[config.mk]
export PLATFORM = ihp-sg13g2
export DESIGN_NAME = cordic_share_arb
export DESIGN_NICKNAME = d
export VERILOG_FILES = /design/src/rtl/cordic_share_arb.sv
export SDC_FILE = /design/constraint.sdc
export NUM_CORES = 1
export LEC_CHECK = 0
export ABC_CLOCK_PERIOD_IN_PS = 1800
export BUFFER_PORTS_ARGS = -buffer_cell sg13g2_buf_2
export CORE_ASPECT_RATIO = 0.75
export CORE_UTILIZATION = 44
export CTS_CLUSTER_SIZE = 5
export DETAILED_ROUTE_END_ITERATION = 12
export PLACE_DENSITY = 0.88
export SETUP_SLACK_MARGIN = 0.3
export SYNTH_ARGS = -nofsm -noshare
export SYNTH_HDL_FRONTEND = slang
export SYNTH_SLANG_ARGS = --single-unit
export TNS_END_PERCENT = 100
[constraint.sdc]
create_clock -name clk -period 1.8 [get_ports clk]
set_input_delay 0.36 -clock clk [delete_from_list [all_inputs] [get_ports clk]]
set_output_delay 0.36 -clock clk [all_outputs]
set_load 0.005 [all_outputs]
[src/rtl/cordic_share_arb.sv]
// rtl/cordic_share_arb.sv - round-robin sharing of one fixed-latency CORDIC among NREQ requesters
// Requester tags ride a LAT-deep valid/tag shift pipeline alongside the CORDIC datapath.
module cordic_share_arb #(
  parameter int NREQ = 4,
  parameter int DW   = 16,
  parameter int AW   = DW,
  parameter int LAT  = DW + 1
) (
  input  logic                      clk,
  input  logic                      rst_n,
  input  logic                      pause,
  input  logic [NREQ-1:0]           req_valid,
  output logic [NREQ-1:0]           req_ready,
  input  logic [NREQ*DW-1:0]        req_x,
  input  logic [NREQ*DW-1:0]        req_y,
  input  logic [NREQ*AW-1:0]        req_a,
  output logic [NREQ-1:0]           res_valid,
  output logic [DW-1:0]             res_x,
  output logic [DW-1:0]             res_y,
  output logic [AW-1:0]             res_a,
  output logic                      c_rst,
  output logic                      c_en,
  output logic [DW-1:0]             c_xin,
  output logic [DW-1:0]             c_yin,
  output logic [AW-1:0]             c_ain,
  input  logic [DW-1:0]             c_xout,
  input  logic [DW-1:0]             c_yout,
  input  logic [AW-1:0]             c_aout,
  output logic [$clog2(LAT+1)-1:0]  inflight,
  output logic                      busy
);

  localparam int IW = (NREQ > 1) ? $clog2(NREQ) : 1;
  localparam int CW = $clog2(LAT+1);

  logic [IW-1:0] rr_ptr;
  logic [IW-1:0] grant_idx;
  logic [IW-1:0] cand;
  logic          grant_any;
  logic [LAT-1:0] stg_valid;
  logic [IW-1:0]  stg_tag [LAT];
  logic [CW-1:0]  inflight_q;
  logic           retire;

  // Search starts just after the last granted requester, wrapping around.
  always_comb begin
    grant_any = 1'b0;
    grant_idx = '0;
    cand      = '0;
    if (rst_n && !pause) begin
      for (int k = 1; k <= NREQ; k++) begin
        cand = IW'((int'(rr_ptr) + k) % NREQ);
        if (!grant_any && req_valid[cand]) begin
          grant_any = 1'b1;
          grant_idx = cand;
        end
      end
    end
  end

  always_comb begin
    req_ready = '0;
    c_xin     = '0;
    c_yin     = '0;
    c_ain     = '0;
    for (int i = 0; i < NREQ; i++) begin
      if (grant_any && grant_idx == IW'(i)) begin
        req_ready[i] = 1'b1;
        c_xin        = req_x[i*DW +: DW];
        c_yin        = req_y[i*DW +: DW];
        c_ain        = req_a[i*AW +: AW];
      end
    end
  end

  assign retire = stg_valid[LAT-1];

  always_ff @(posedge clk) begin
    if (!rst_n) begin
      rr_ptr     <= IW'(NREQ-1);
      stg_valid  <= '0;
      inflight_q <= '0;
      for (int k = 0; k < LAT; k++) stg_tag[k] <= '0;
    end else begin
      if (grant_any) rr_ptr <= grant_idx;
      stg_valid[0] <= grant_any;
      stg_tag[0]   <= grant_idx;
      for (int k = 1; k < LAT; k++) begin
        stg_valid[k] <= stg_valid[k-1];
        stg_tag[k]   <= stg_tag[k-1];
      end
      case ({grant_any, retire})
        2'b10:   inflight_q <= inflight_q + 1'b1;
        2'b01:   inflight_q <= inflight_q - 1'b1;
        default: inflight_q <= inflight_q;
      endcase
    end
  end

  // A result landing during reset belongs to a discarded op, so the strobe is masked.
  always_comb begin
    res_valid = '0;
    if (rst_n && retire) res_valid[stg_tag[LAT-1]] = 1'b1;
  end

  assign res_x    = c_xout;
  assign res_y    = c_yout;
  assign res_a    = c_aout;
  assign c_rst    = ~rst_n;
  assign c_en     = 1'b1;
  assign inflight = rst_n ? inflight_q : '0;
  assign busy     = (inflight != '0);

endmodule

=== After elaboration in Yosys (flattened, before gate mapping) ===
Memory sizes are Yosys's and may differ from the RTL's.
Cells that the tools add are included.

* Output and inout bits: 112
* Memories: 1
* Logic and storage cells: 117
* Bits in writable memories: 34
* Register bits after elaboration: 24
* Input port bits: 247

{| class="wikitable"
|+ Memory list
! name !! words !! width !! read ports !! clocked after memory_dff !! wr ports !! RTL line !! text
|-
| stg_tag || 17 || 2 || 17 || 0 || 17 || 41 || <nowiki>logic [IW-1:0] stg_tag [LAT];</nowiki>
|}

* $lt $le $gt $ge: 6
* Multiplexer cells: 61
* Equal/unequal tests: 5
* Bitwise operators: 18
* Add/subtract/negate cells: 6
* Reduce and logical (&&, ||, !) cells: 17

{| class="wikitable"
|+ Operators with widths
! kind !! number
|-
| $mux 16 || 12
|-
| $mux 2 || 22
|-
| $mux 1 || 19
|-
| $or 1x1->1 || 17
|-
| $lt 2x3->1 const B || 5
|-
| $logic_and 1x1->1 || 10
|-
| $pmux 5 s2 || 1
|-
| $bmux 1 s2 || 4
|-
| $eq 2x2->1 const B || 3
|-
| $add 5x1->5 const B || 1
|-
| $mux 5 || 1
|-
| $reduce_bool 5->1 || 1
|-
| $sub 5x1->5 const B || 1
|-
| $add 2x1->2 const B || 2
|-
| $add 2x2->2 const B || 2
|-
| $eq 2x1->1 const B || 2
|-
| $logic_not 1->1 || 4
|-
| $mux 4 || 1
|-
| $demux 1 s2 || 1
|-
| $ge 2x1->1 const B || 1
|-
| $logic_not 2->1 || 1
|-
| $reduce_bool 2->1 || 1
|-
| $not 1->1 || 1
|}

=== Depth between registers and ports, before layout ===
Gate-level depths: netlist of the first run.

* Depth in word-level cells: 23
* Depth in mapped cells: 9
* Gate-level depth less buffers: 6

=== Worst setup path before layout of the first run ===
OpenSTA, ideal clock, no wires.

* Kind: input to output
* Start: input req_valid[0]
* End: output c_ain[1]
* Stages: 8
* Path slack: 0.283 ns
* Required time: 1.440 ns
* Path buffers: 3
* Data arrival time: 1.157 ns
* Cells stage by stage: or2_1 and3_1 buf_1 nor2_1 buf_4 buf_8 mux2_1 a21o_1

* Cells in the longest elaborated chain, start to end: 22
* Elaborated cells between the ends (all ways): 39
* Classes of those cells: eq/ne: 3; mux: 25; reduce/logical: 11

{| class="wikitable"
|+ Ends and longest elaborated chain
! what !! RTL line !! text
|-
| start: declaration || 12 || <nowiki>input logic [NREQ-1:0] req_valid,</nowiki>
|-
| $bmux 1 s2 || 53 || <nowiki>if (!grant_any && req_valid[cand]) begin</nowiki>
|-
| $mux 1 (implied by the code) || 53 ||
|-
| $mux 1 || 53 ||
|-
| $mux 1 || 50 || <nowiki>if (rst_n && !pause) begin</nowiki>
|-
| $logic_not 1->1 || 53 ||
|-
| $logic_and 1x1->1 || 53 ||
|-
| $mux 1 || 53 ||
|-
| $mux 1 || 50 ||
|-
| [4 not listed] || - ||
|-
| $logic_not 1->1 || 53 ||
|-
| $logic_and 1x1->1 || 53 ||
|-
| $mux 2 || 53 ||
|-
| $mux 2 || 50 ||
|-
| $logic_not 2->1 || 67 || <nowiki>if (grant_any && grant_idx == IW'(i)) begin</nowiki>
|-
| $logic_and 1x1->1 || 67 ||
|-
| $mux 16 (3 in series) || 67 ||
|-
| $mux 16 (*) || 67 ||
|-
| end: declaration || 25 || <nowiki>output logic [AW-1:0] c_ain,</nowiki>
|}

Mark *: on every way between the ends. The rest lies on a longest branch, timed or not. The select of a mux whose other input is x is not followed.

=== Final worst setup path of the first run ===
* Start: register rr_ptr[0]
* End: output c_ain[13]

* Cells in the longest elaborated chain, start to end: 23
* Elaborated cells between the ends (all ways): 43
* Classes of those cells: add/sub: 4; eq/ne: 3; mux: 25; reduce/logical: 11

{| class="wikitable"
|+ Ends and longest elaborated chain
! what !! RTL line !! text
|-
| start: declaration || 36 || <nowiki>logic [IW-1:0] rr_ptr;</nowiki>
|-
| start signal: assignment || 80 || <nowiki>rr_ptr <= IW'(NREQ-1);</nowiki>
|-
| start signal: assignment || 85 || <nowiki>if (grant_any) rr_ptr <= grant_idx;</nowiki>
|-
| $add 2x1->2 || 52 || <nowiki>cand = IW'((int'(rr_ptr) + k) % NREQ);</nowiki>
|-
| $bmux 1 s2 || 53 ||
|-
| $mux 1 (implied by the code) || 53 ||
|-
| $mux 1 || 53 ||
|-
| $mux 1 || 50 ||
|-
| $logic_not 1->1 || 53 ||
|-
| $logic_and 1x1->1 || 53 ||
|-
| $mux 1 || 53 ||
|-
| [5 not listed] || - ||
|-
| $logic_not 1->1 || 53 ||
|-
| $logic_and 1x1->1 || 53 ||
|-
| $mux 2 || 53 ||
|-
| $mux 2 || 50 ||
|-
| $logic_not 2->1 || 67 ||
|-
| $logic_and 1x1->1 || 67 ||
|-
| $mux 16 (3 in series) || 67 ||
|-
| $mux 16 (*) || 67 ||
|}

Marks and branches as above.

==> flow_summary.toml, run 1 <==
[sta]
slew_headroom = 0.9137
max_freq_mhz = 554.2
setup_violations = 1
skew_ns = 0.008028
fin_hold_ws_ns = 0.2533
drv_fanout = 1
worst_pin_slew_ns = 0.2163
fin_crit_ns = 1.804
fin_ws_ns = -0.004456
slew_viol_final = 0
fin_crit_sh = 1.002
hold_viol_final = 0
grt_setup_unrepaired = "yes"

[critical_path]
start_kind = "register"
reg2reg_slack_ns = 0.73
rr_endpoint = "inflight_q[4]"
cp_num_buf_inv = 3
arrival_ns = 1.44
reg2reg_depth = 5
crit_path_max_incr_delay_ns = 0.20
crit_path_start = "rr_ptr[0]"
cp_max_fo = 5
cpLargestDelayFamily = "compound AO/OA/AOI/OAI gates"
crit-reg2reg-launch = "stg_valid[16]"
criticalPathCategory = "reg2out"
cp_slowest_cell = "dfrbpq_2"
crit_path_cell_trace = "nand2b_2, o21ai_1, buf_4, buf_2, o21ai_1, a21oi_1, a21o_1, buf_2"
setup.worst_path.end_class = "primary output"
crit_required_ns = 1.44

[global_route]
overflow = 0
grt_util_all_layers = 0.1162
antenna_found_initial = 0
grt_max_degree = 17
grt_pass1_wl_mm = 38.82
grt_pass1_vias = 5611

[synthesis]
synth_top_area_cell = "dfrbpq_1"
ys_top_cells_by_area = "dfrbpq_1 (35%), nand3_1 (11%), nand4_1 (9.1%)"
ys.flop_type = "dfrbpq_1"
synth_top_area_frac = 0.3511
yosysMostFrequentCell = "nand3_1"
ys_types = 33
syn_inst = 593
syn_area_mm2 = 0.008092
syn-mean-instance-area_um2 = 13.65
yosys-top-cells-count = "nand3_1 (95), buf_1 (75), nand4_1 (68)"
ys_seq_elements = 58
synth_warnings = 2
yosysSeqAreaShare = 0.3511

[power]
clockPowerShare = 0.387
vdd_ir_drop_max_mv = 5.273
p_seq_frac = 0.380
power.internal_uw = 3710
power.density_mw_per_mm2 = 370.7
p_total_uw = 4664
switchingPower_uw = 953.1
p_leak_uw = 0.4514
swShare = 0.2044
comb_power_share = 0.233

[final_layout]
regArea_mm2 = 0.002845
nets = 1182
fill_cells = 775
post-route-util = 0.7113
drive_above_1_share = 0.4132
finish.instance_area_mm2 = 0.01258
antenna_cells = 0
multi_input_area_mm2 = 0.004084
area_growth_pct = 55.49

[clock_tree]
cts_sinks = 58
clock_latency_ns = 0.29
cts_tree = "done"
clk_pin_slew_worst_paths_ns = 0.03
cts_max_path_buffers = 2
cts.root.buffer_cell = "buf_8"
htree_levels = 4
cts_buffers = 17
ctsHoldBuffers = 0

[routing]
route.detailed.vias_per_inst = 5.974
num_vias = 5610
ant_nets = 0
drt_iter0_markers = 447
wire_per_inst_um = 28.86
drcViolationCount = 0
drtPass1Iterations = 5
routed_wl_mm = 27.10

[floorplan]
coreArea_mm2 = 0.01769
tapCellCount = 0
die_h_um = 152.4
die_w_um = 191.6
initial_utilization = 0.4574
fp-row-count = 30
num_io_pins = 359
die_area_mm2 = 0.02921

[placement]
dpl.hpwl_mm = 21.13
placedInstanceArea_mm2 = 0.01084
globalplace.congestion = 0.6624
port_buffers = 261
dp_slack_ns = -0.001344

[hold_path]
min_from = "stg_tag[0][12]"
hold_class = "reg2reg"
whs_endpoint = "stg_tag[0][14]"
hold_path_depth = 1

[status]
violations = "max-fanout violations, negative setup slack"
status = "complete, but fails checks"

[run]
maxCapViolCount = 0
final cells by class:
class,instances,share of cell area
tie,59,0.03403
timing repair buffer,377,0.3394
sequential,58,0.2261
multi-input combinational,392,0.3246
clock buffer,17,0.05955
clock inverter,6,0.002596
inverter,30,0.01370
per-layer routing:
layer,GRT usage,wire length (um)
Metal2,0.2723,12770
Metal5,0,74
Metal3,0.1959,12390
Metal4,0.004074,1857
stage by stage:
stage / instances / TNS [ns]
after floorplan: 651 / 0
after global placement: 899 / 0
after detailed placement: 899 / -0.001344
after CTS: 935 / 0
after global routing: 939 / -2.172
final: 939 / -0.004456
placed cells by master (no fill, tap or decap), types with 25 or more instances in the layout:
cell        n
nand4_1    68
buf_16     25
and2_1     55
inv_1      33
nand3_1    95
dfrbpq_1   56
buf_1      32
tiehi      59
nor3_1     28
buf_8      37
buf_2     289
worst register-to-register path: stages (launching register included):
cell and delay [ns]:
dfrbpq_1 0.25, nand3b_1 0.18, nor3_1 0.20, nor4_1 0.09
a221oi_1 0.11, nand3b_1 0.12
how the worst max path moves through the flow:
stage | endpoint | depth (start not counted)
after global routing | c_ain[13] | 8
after floorplan | c_ain[10] | 8
after global placement | c_xin[14] | 9
final | c_ain[13] | 8
after CTS | c_ain[10] | 8
after detailed placement | c_ain[10] | 9
power by group through the flow:
stage / Clock (uW) / Sequential [uW] / Combinational, uW
after floorplan: 0 / 1780 / 465
after global placement: 0 / 1790 / 807
final: 1800 / 1770 / 1090
after global routing: 1890 / 1770 / 1150
after detailed placement: 0 / 1790 / 825
after CTS: 1830 / 1770 / 969
registers in the layout, summed over array words and instances, names as in the netlist:
register and cells:
stg_tag 34, stg_valid 17, rr_ptr 2, inflight_q 5
timing repair:
item,4_1_cts,5_1_grt
setup buffers,13,4
gates resized for setup,74,49
pin swaps,61,59
setup endpoints to repair,52,53
cells by family after synthesis:
logic type	share of synthesized area
AO/OA/AOI/OAI	0.09125
XOR/XNOR	0.007175
buffers and inverters	0.1538
flip-flops	0.3511
multiplexers	0.04709
other	0.0008969
AND/OR/NAND/NOR	0.3487
(Power assumes the default switching activity.)
==> run 2, diff against run 1 <==
- MAX_ROUTING_LAYER: default -> Metal4
- RECOVER_POWER: default -> 50
==> flow_summary.toml, run 2 (same netlist as run 1, synthesis figures left out) <==
[final_layout]
largest-register = "stg_tag"
drive_above_1_share = 0.4100
largest_registers = "stg_tag x34, stg_valid x17, inflight_q x5"
antenna_cells = 0
mostFrequentLayoutCells = "buf_2 (287), nand3_1 (95), nand4_1 (68)"
area_growth_pct = 55.27
nets = 1182
mostFrequentLayoutCell = "buf_2"
stdcell_count = 939
largest_reg_flops = 34
finish.instance_area_mm2 = 0.01256

[sta]
fin_crit_sh = 1.010
hold_viol_final = 0
setup_violations = 3
worst_pin_slew_ns = 0.2039
skew_ns = 0.008386
max_freq_mhz = 550.1
fin_ws_ns = -0.01799
slew_headroom = 0.9187
slew_viol_final = 0
drv_fanout = 1
grt_setup_unrepaired = "yes"
fin_crit_ns = 1.818

[global_route]
grt_pass1_wl_mm = 38.94
grt_util_all_layers = 0.1604
grt_max_degree = 17
grt_pass1_vias = 5656
overflow = 0
antenna_found_initial = 0

[floorplan]
num_io_pins = 359
die_h_um = 152.4
die_area_mm2 = 0.02921
fp-row-count = 30
initial_utilization = 0.4574
coreArea_mm2 = 0.01769
die_w_um = 191.6
tapCellCount = 0

[routing]
routed_wl_mm = 28.08
drt_iter0_markers = 479
wl_metal3_mm = 12.70
dr_wl_metal4_mm = 2.245
wire_per_inst_um = 29.91
drtPass1Iterations = 5
num_vias = 5789
ant_nets = 0
route.detailed.vias_per_inst = 6.165
drcViolationCount = 0
metal2_length_mm = 13.13

[hold_path]
hold_path_depth = 1
hold_class = "reg2reg"

[placement]
dpl.hpwl_mm = 21.13
globalplace.congestion = 0.8399
dp_slack_ns = -0.001344
port_buffers = 261
post-place-cells = 899
placedInstanceArea_mm2 = 0.01084

[critical_path]
cp_max_fo = 6
setup.worst_path.end_class = "primary output"
start_kind = "primary input"
arrival_ns = 1.46
crit_required_ns = 1.44
criticalPathCategory = "in2out"
reg2reg_depth = 5

[power]
power.density_mw_per_mm2 = 372.0
p_leak_uw = 0.4491
vdd_ir_drop_max_mv = 6.493

[clock_tree]
cts_tree = "done"
cts.root.buffer_cell = "buf_8"
cts_max_path_buffers = 2
clk_pin_slew_worst_paths_ns = 0.03
cts_buffers = 17
htree_levels = 4
clock_latency_ns = 0.29
cts_sinks = 58

[status]
status = "complete, but fails checks"
violations = "max-fanout violations, negative setup slack"

[run]
maxCapViolCount = 0
run 2: changes by cell type in the layout (fill, tap and decap cells not counted):
| cell | before | now |
|---|---|---|
| a21oi_1 | 14 | 15 |
| a21oi_2 | 11 | 10 |
| buf_1 | 32 | 34 |
| buf_2 | 289 | 287 |
| buf_4 | 11 | 12 |
| buf_8 | 37 | 36 |
run 2: per-stage QoR:
stage / power, uW / setup TNS (ns) / hold WS (ns) / util
6_report: 4674 / -0.03832 / 0.2526 / 0.7103
5_1_grt: 4822 / -1.535 / 0.2474 / 0.7103
4_1_cts: 4569 / 0 / 0.2403 / 0.6893
3_5_place_dp: 2611 / -0.001344 / 0.2505 / 0.6130
3_3_place_gp: 2594 / 0 / 0.2497 / 0.6130
2_1_floorplan: 2248 / 0 / 0.2490 / -
run 2: cell type report:
type / instances / area (um^2)
fill: 790 / 5126
tie: 59 / 428.2
multi-input combinational: 392 / 4079
sequential: 58 / 2845
clock buffer: 17 / 749.3
timing repair buffer: 377 / 4258
clock inverter: 6 / 32.66
inverter: 30 / 172.4
run 2: metal layers:
layer	up-vias	share of wire	track usage
Metal2	2668	0.47	0.2710
Metal4	0	0.080	0.004074
Metal3	409	0.45	0.1965
Metal5	-	0	-
Metal1	2712	-	-
run 2: worst paths after layout:
check,slack [ns],from,endpoint
max,-0.02,req_valid[1],c_xin[7]
min,0.25,stg_tag[0][12],stg_tag[0][14]
max reg2reg,0.73,stg_valid[16],inflight_q[4]
min reg2reg,0.25,stg_tag[0][12],stg_tag[0][14]
run 2: worst max-delay path: stages:
cell      delay, ns
buf_2          0.09
nor2b_2        0.10
a221oi_1       0.19
and2_2         0.19
buf_8          0.10
buf_2          0.10
nand3_1        0.11
nand4_1        0.10
buf_2          0.10
run 2: timing repair:
item                                    4_1_cts  5_1_grt
hold buffers                                  0        0
endpoints found under the setup margin       52       53
setup buffers                                13        4
gates resized for setup                      74       47
pin swaps                                    61       60
cloned                                        0        0
run 2: where the power goes:
part | total [uW] | switching, uW | internal (uW)
logic | 1100 | 489 | 609
registers | 1770 | 7.87 | 1770
clock network | 1800 | 466 | 1340
==> run 3, diff against run 2 <==
- BUFFER_PORTS_ARGS: -buffer_cell sg13g2_buf_2 -> default
- CORE_UTILIZATION: 44 -> 55
- DONT_BUFFER_PORTS: default -> 1
- PLACE_DENSITY: 0.88 -> 0.77
- SLEW_MARGIN: default -> 20
==> flow_summary.toml, run 3 (same netlist as run 1, synthesis figures left out) <==
[clock_tree]
cts.root.buffer_cell = "buf_8"
clock_latency_ns = 0.29
clk_pin_slew_worst_paths_ns = 0.03
cts_tree = "done"
cts_sinks = 58
cts_buffers = 17
cts_max_path_buffers = 2
htree_levels = 4

[final_layout]
largest_reg_flops = 34
mostFrequentLayoutCell = "nand3_1"
mostFrequentLayoutCells = "nand3_1 (95), nand4_1 (68), tiehi (59)"
antenna_cells = 0
largest_registers = "stg_tag x34, stg_valid x17, inflight_q x5"
largest-register = "stg_tag"
nets = 916
post-route-util = 0.7102
area_growth_pct = 25.11
regArea_mm2 = 0.002845
fill_cells = 607
drive_above_1_share = 0.1753
multi_input_area_mm2 = 0.004081

[sta]
skew_ns = 0.01108
fin_crit_ns = 1.784
slew_headroom = 0.8735
drv_fanout = 1
hold_viol_final = 0
max_freq_mhz = 560.4
setup_violations = 0
tns_ns = 0
fin_crit_sh = 0.9913
worst_pin_slew_ns = 0.3171
fin_hold_ws_ns = 0.1577
slew_viol_final = 0
grt_setup_unrepaired = "yes"

[placement]
globalplace.congestion = 0.9797
port_buffers = 0
dpl.hpwl_mm = 18.07

[routing]
routed_wl_mm = 23.95
ant_nets = 0
route.detailed.vias_per_inst = 7.152
drtPass1Iterations = 5
num_vias = 4813
wire_per_inst_um = 35.58
drcViolationCount = 0
drt_iter0_markers = 588

[power]
clockPowerShare = 0.408
power.internal_uw = 3553
swShare = 0.2005
switchingPower_uw = 891.2
vdd_ir_drop_max_mv = 3.695
power.density_mw_per_mm2 = 439.0
p_leak_uw = 0.3547
comb_power_share = 0.193
p_seq_frac = 0.399

[status]
status = "complete, but fails checks"
violations = "max-fanout violations"

[critical_path]
start_kind = "register"
crit_path_max_incr_delay_ns = 0.24
cp_slowest_cell = "a221oi_1"
cpLargestDelayFamily = "compound AO/OA/AOI/OAI gates"
cp_num_buf_inv = 2
cp_max_fo = 4
setup.worst_path.end_class = "primary output"
arrival_ns = 1.42
crit_required_ns = 1.44
crit_path_cell_trace = "nor2b_1, a221oi_1, buf_4, buf_2, nand3_1, a21oi_1, a21o_1"
criticalPathCategory = "reg2out"

[global_route]
overflow = 0
grt_max_degree = 58
grt_pass1_wl_mm = 33.98
grt_pass1_vias = 4537
antenna_found_initial = 0
grt_util_all_layers = 0.1735

[floorplan]
tapCellCount = 0
die_h_um = 140.0
fp-row-count = 27
num_io_pins = 359
initial_utilization = 0.5676
die_w_um = 175.1
coreArea_mm2 = 0.01426
die_area_mm2 = 0.02452

[run]
maxCapViolCount = 0

[hold_path]
hold_class = "in2reg"
## run 3: changes by cell type in the layout (fill, tap and decap cells not counted), moves of 2 or more
cell | before | now
buf_2 | 287 | 23
buf_1 | 34 | 37
buf_4 | 12 | 9
buf_8 | 36 | 33
a21oi_1 | 15 | 13
a21oi_2 | 10 | 12
## run 3: metal layers
layer,track usage,wire length [um]
Metal2,0.3188,11730
Metal3,0.1828,10030
Metal4,0.01574,2188
Metal5,-,0
## run 3: timing repair
item,CTS,global route
cloned,0,0
hold buffers,0,0
gates resized for setup,93,36
endpoints found under the setup margin,52,53
setup buffers,20,10
pin swaps,52,52
## run 3: power by group through the flow
stage | combinational, uW | sequential [uW] | clock, uW
CTS | 762 | 1770 | 1830
finish | 860 | 1770 | 1810
detailed placement | 567 | 1790 | 0
global route | 910 | 1770 | 1900
global placement | 550 | 1790 | 0
floorplan | 465 | 1780 | 0
## run 3: cell type report
| class | instances | share of cell area |
|---|---|---|
| Clock buffer | 17 | 0.07401 |
| Clock inverter | 6 | 0.003226 |
| Inverter | 30 | 0.01703 |
| Multi-Input combinational cell | 392 | 0.4030 |
| Sequential cell | 58 | 0.2810 |
| Tie cell | 59 | 0.04229 |
| Timing Repair Buffer | 111 | 0.1794 |
## run 3: worst register-to-register path, stage delays in order (launching register included)
cell,delay (ns)
dfrbpq_2,0.20
nand2b_2,0.14
a21oi_2,0.11
or3_1,0.15
buf_1,0.11
nand2_2,0.08
buf_2,0.10
o21ai_1,0.04
## run 3: final timing paths
| check | start | cells past startpoint | end | slack [ns] |
|---|---|---|---|---|
| max | rr_ptr[0] | 7 | c_yin[4] | 0.02 |
| min | rst_n | 1 | stg_tag[0][33] | 0.16 |
| max reg2reg | rr_ptr[0] | 7 | rr_ptr[0] | 0.75 |
| min reg2reg | stg_tag[0][3] | 1 | stg_tag[0][5] | 0.25 |
## run 3: per-stage QoR
| stage | cell area [um^2] | power [uW] | setup WS [ns] | std cells |
|---|---|---|---|---|
| 5_1_grt | 10120 | 4580 | -0.08528 | 673 |
| 6_report | 10120 | 4445 | 0.01561 | 673 |
| 3_3_place_gp | 8288 | 2335 | 0.1751 | 620 |
| 3_5_place_dp | 8288 | 2353 | 0.1147 | 620 |
| 2_1_floorplan | 8535 | 2248 | 0.2934 | 651 |
| 4_1_cts | 9838 | 4369 | 0.05643 | 663 |
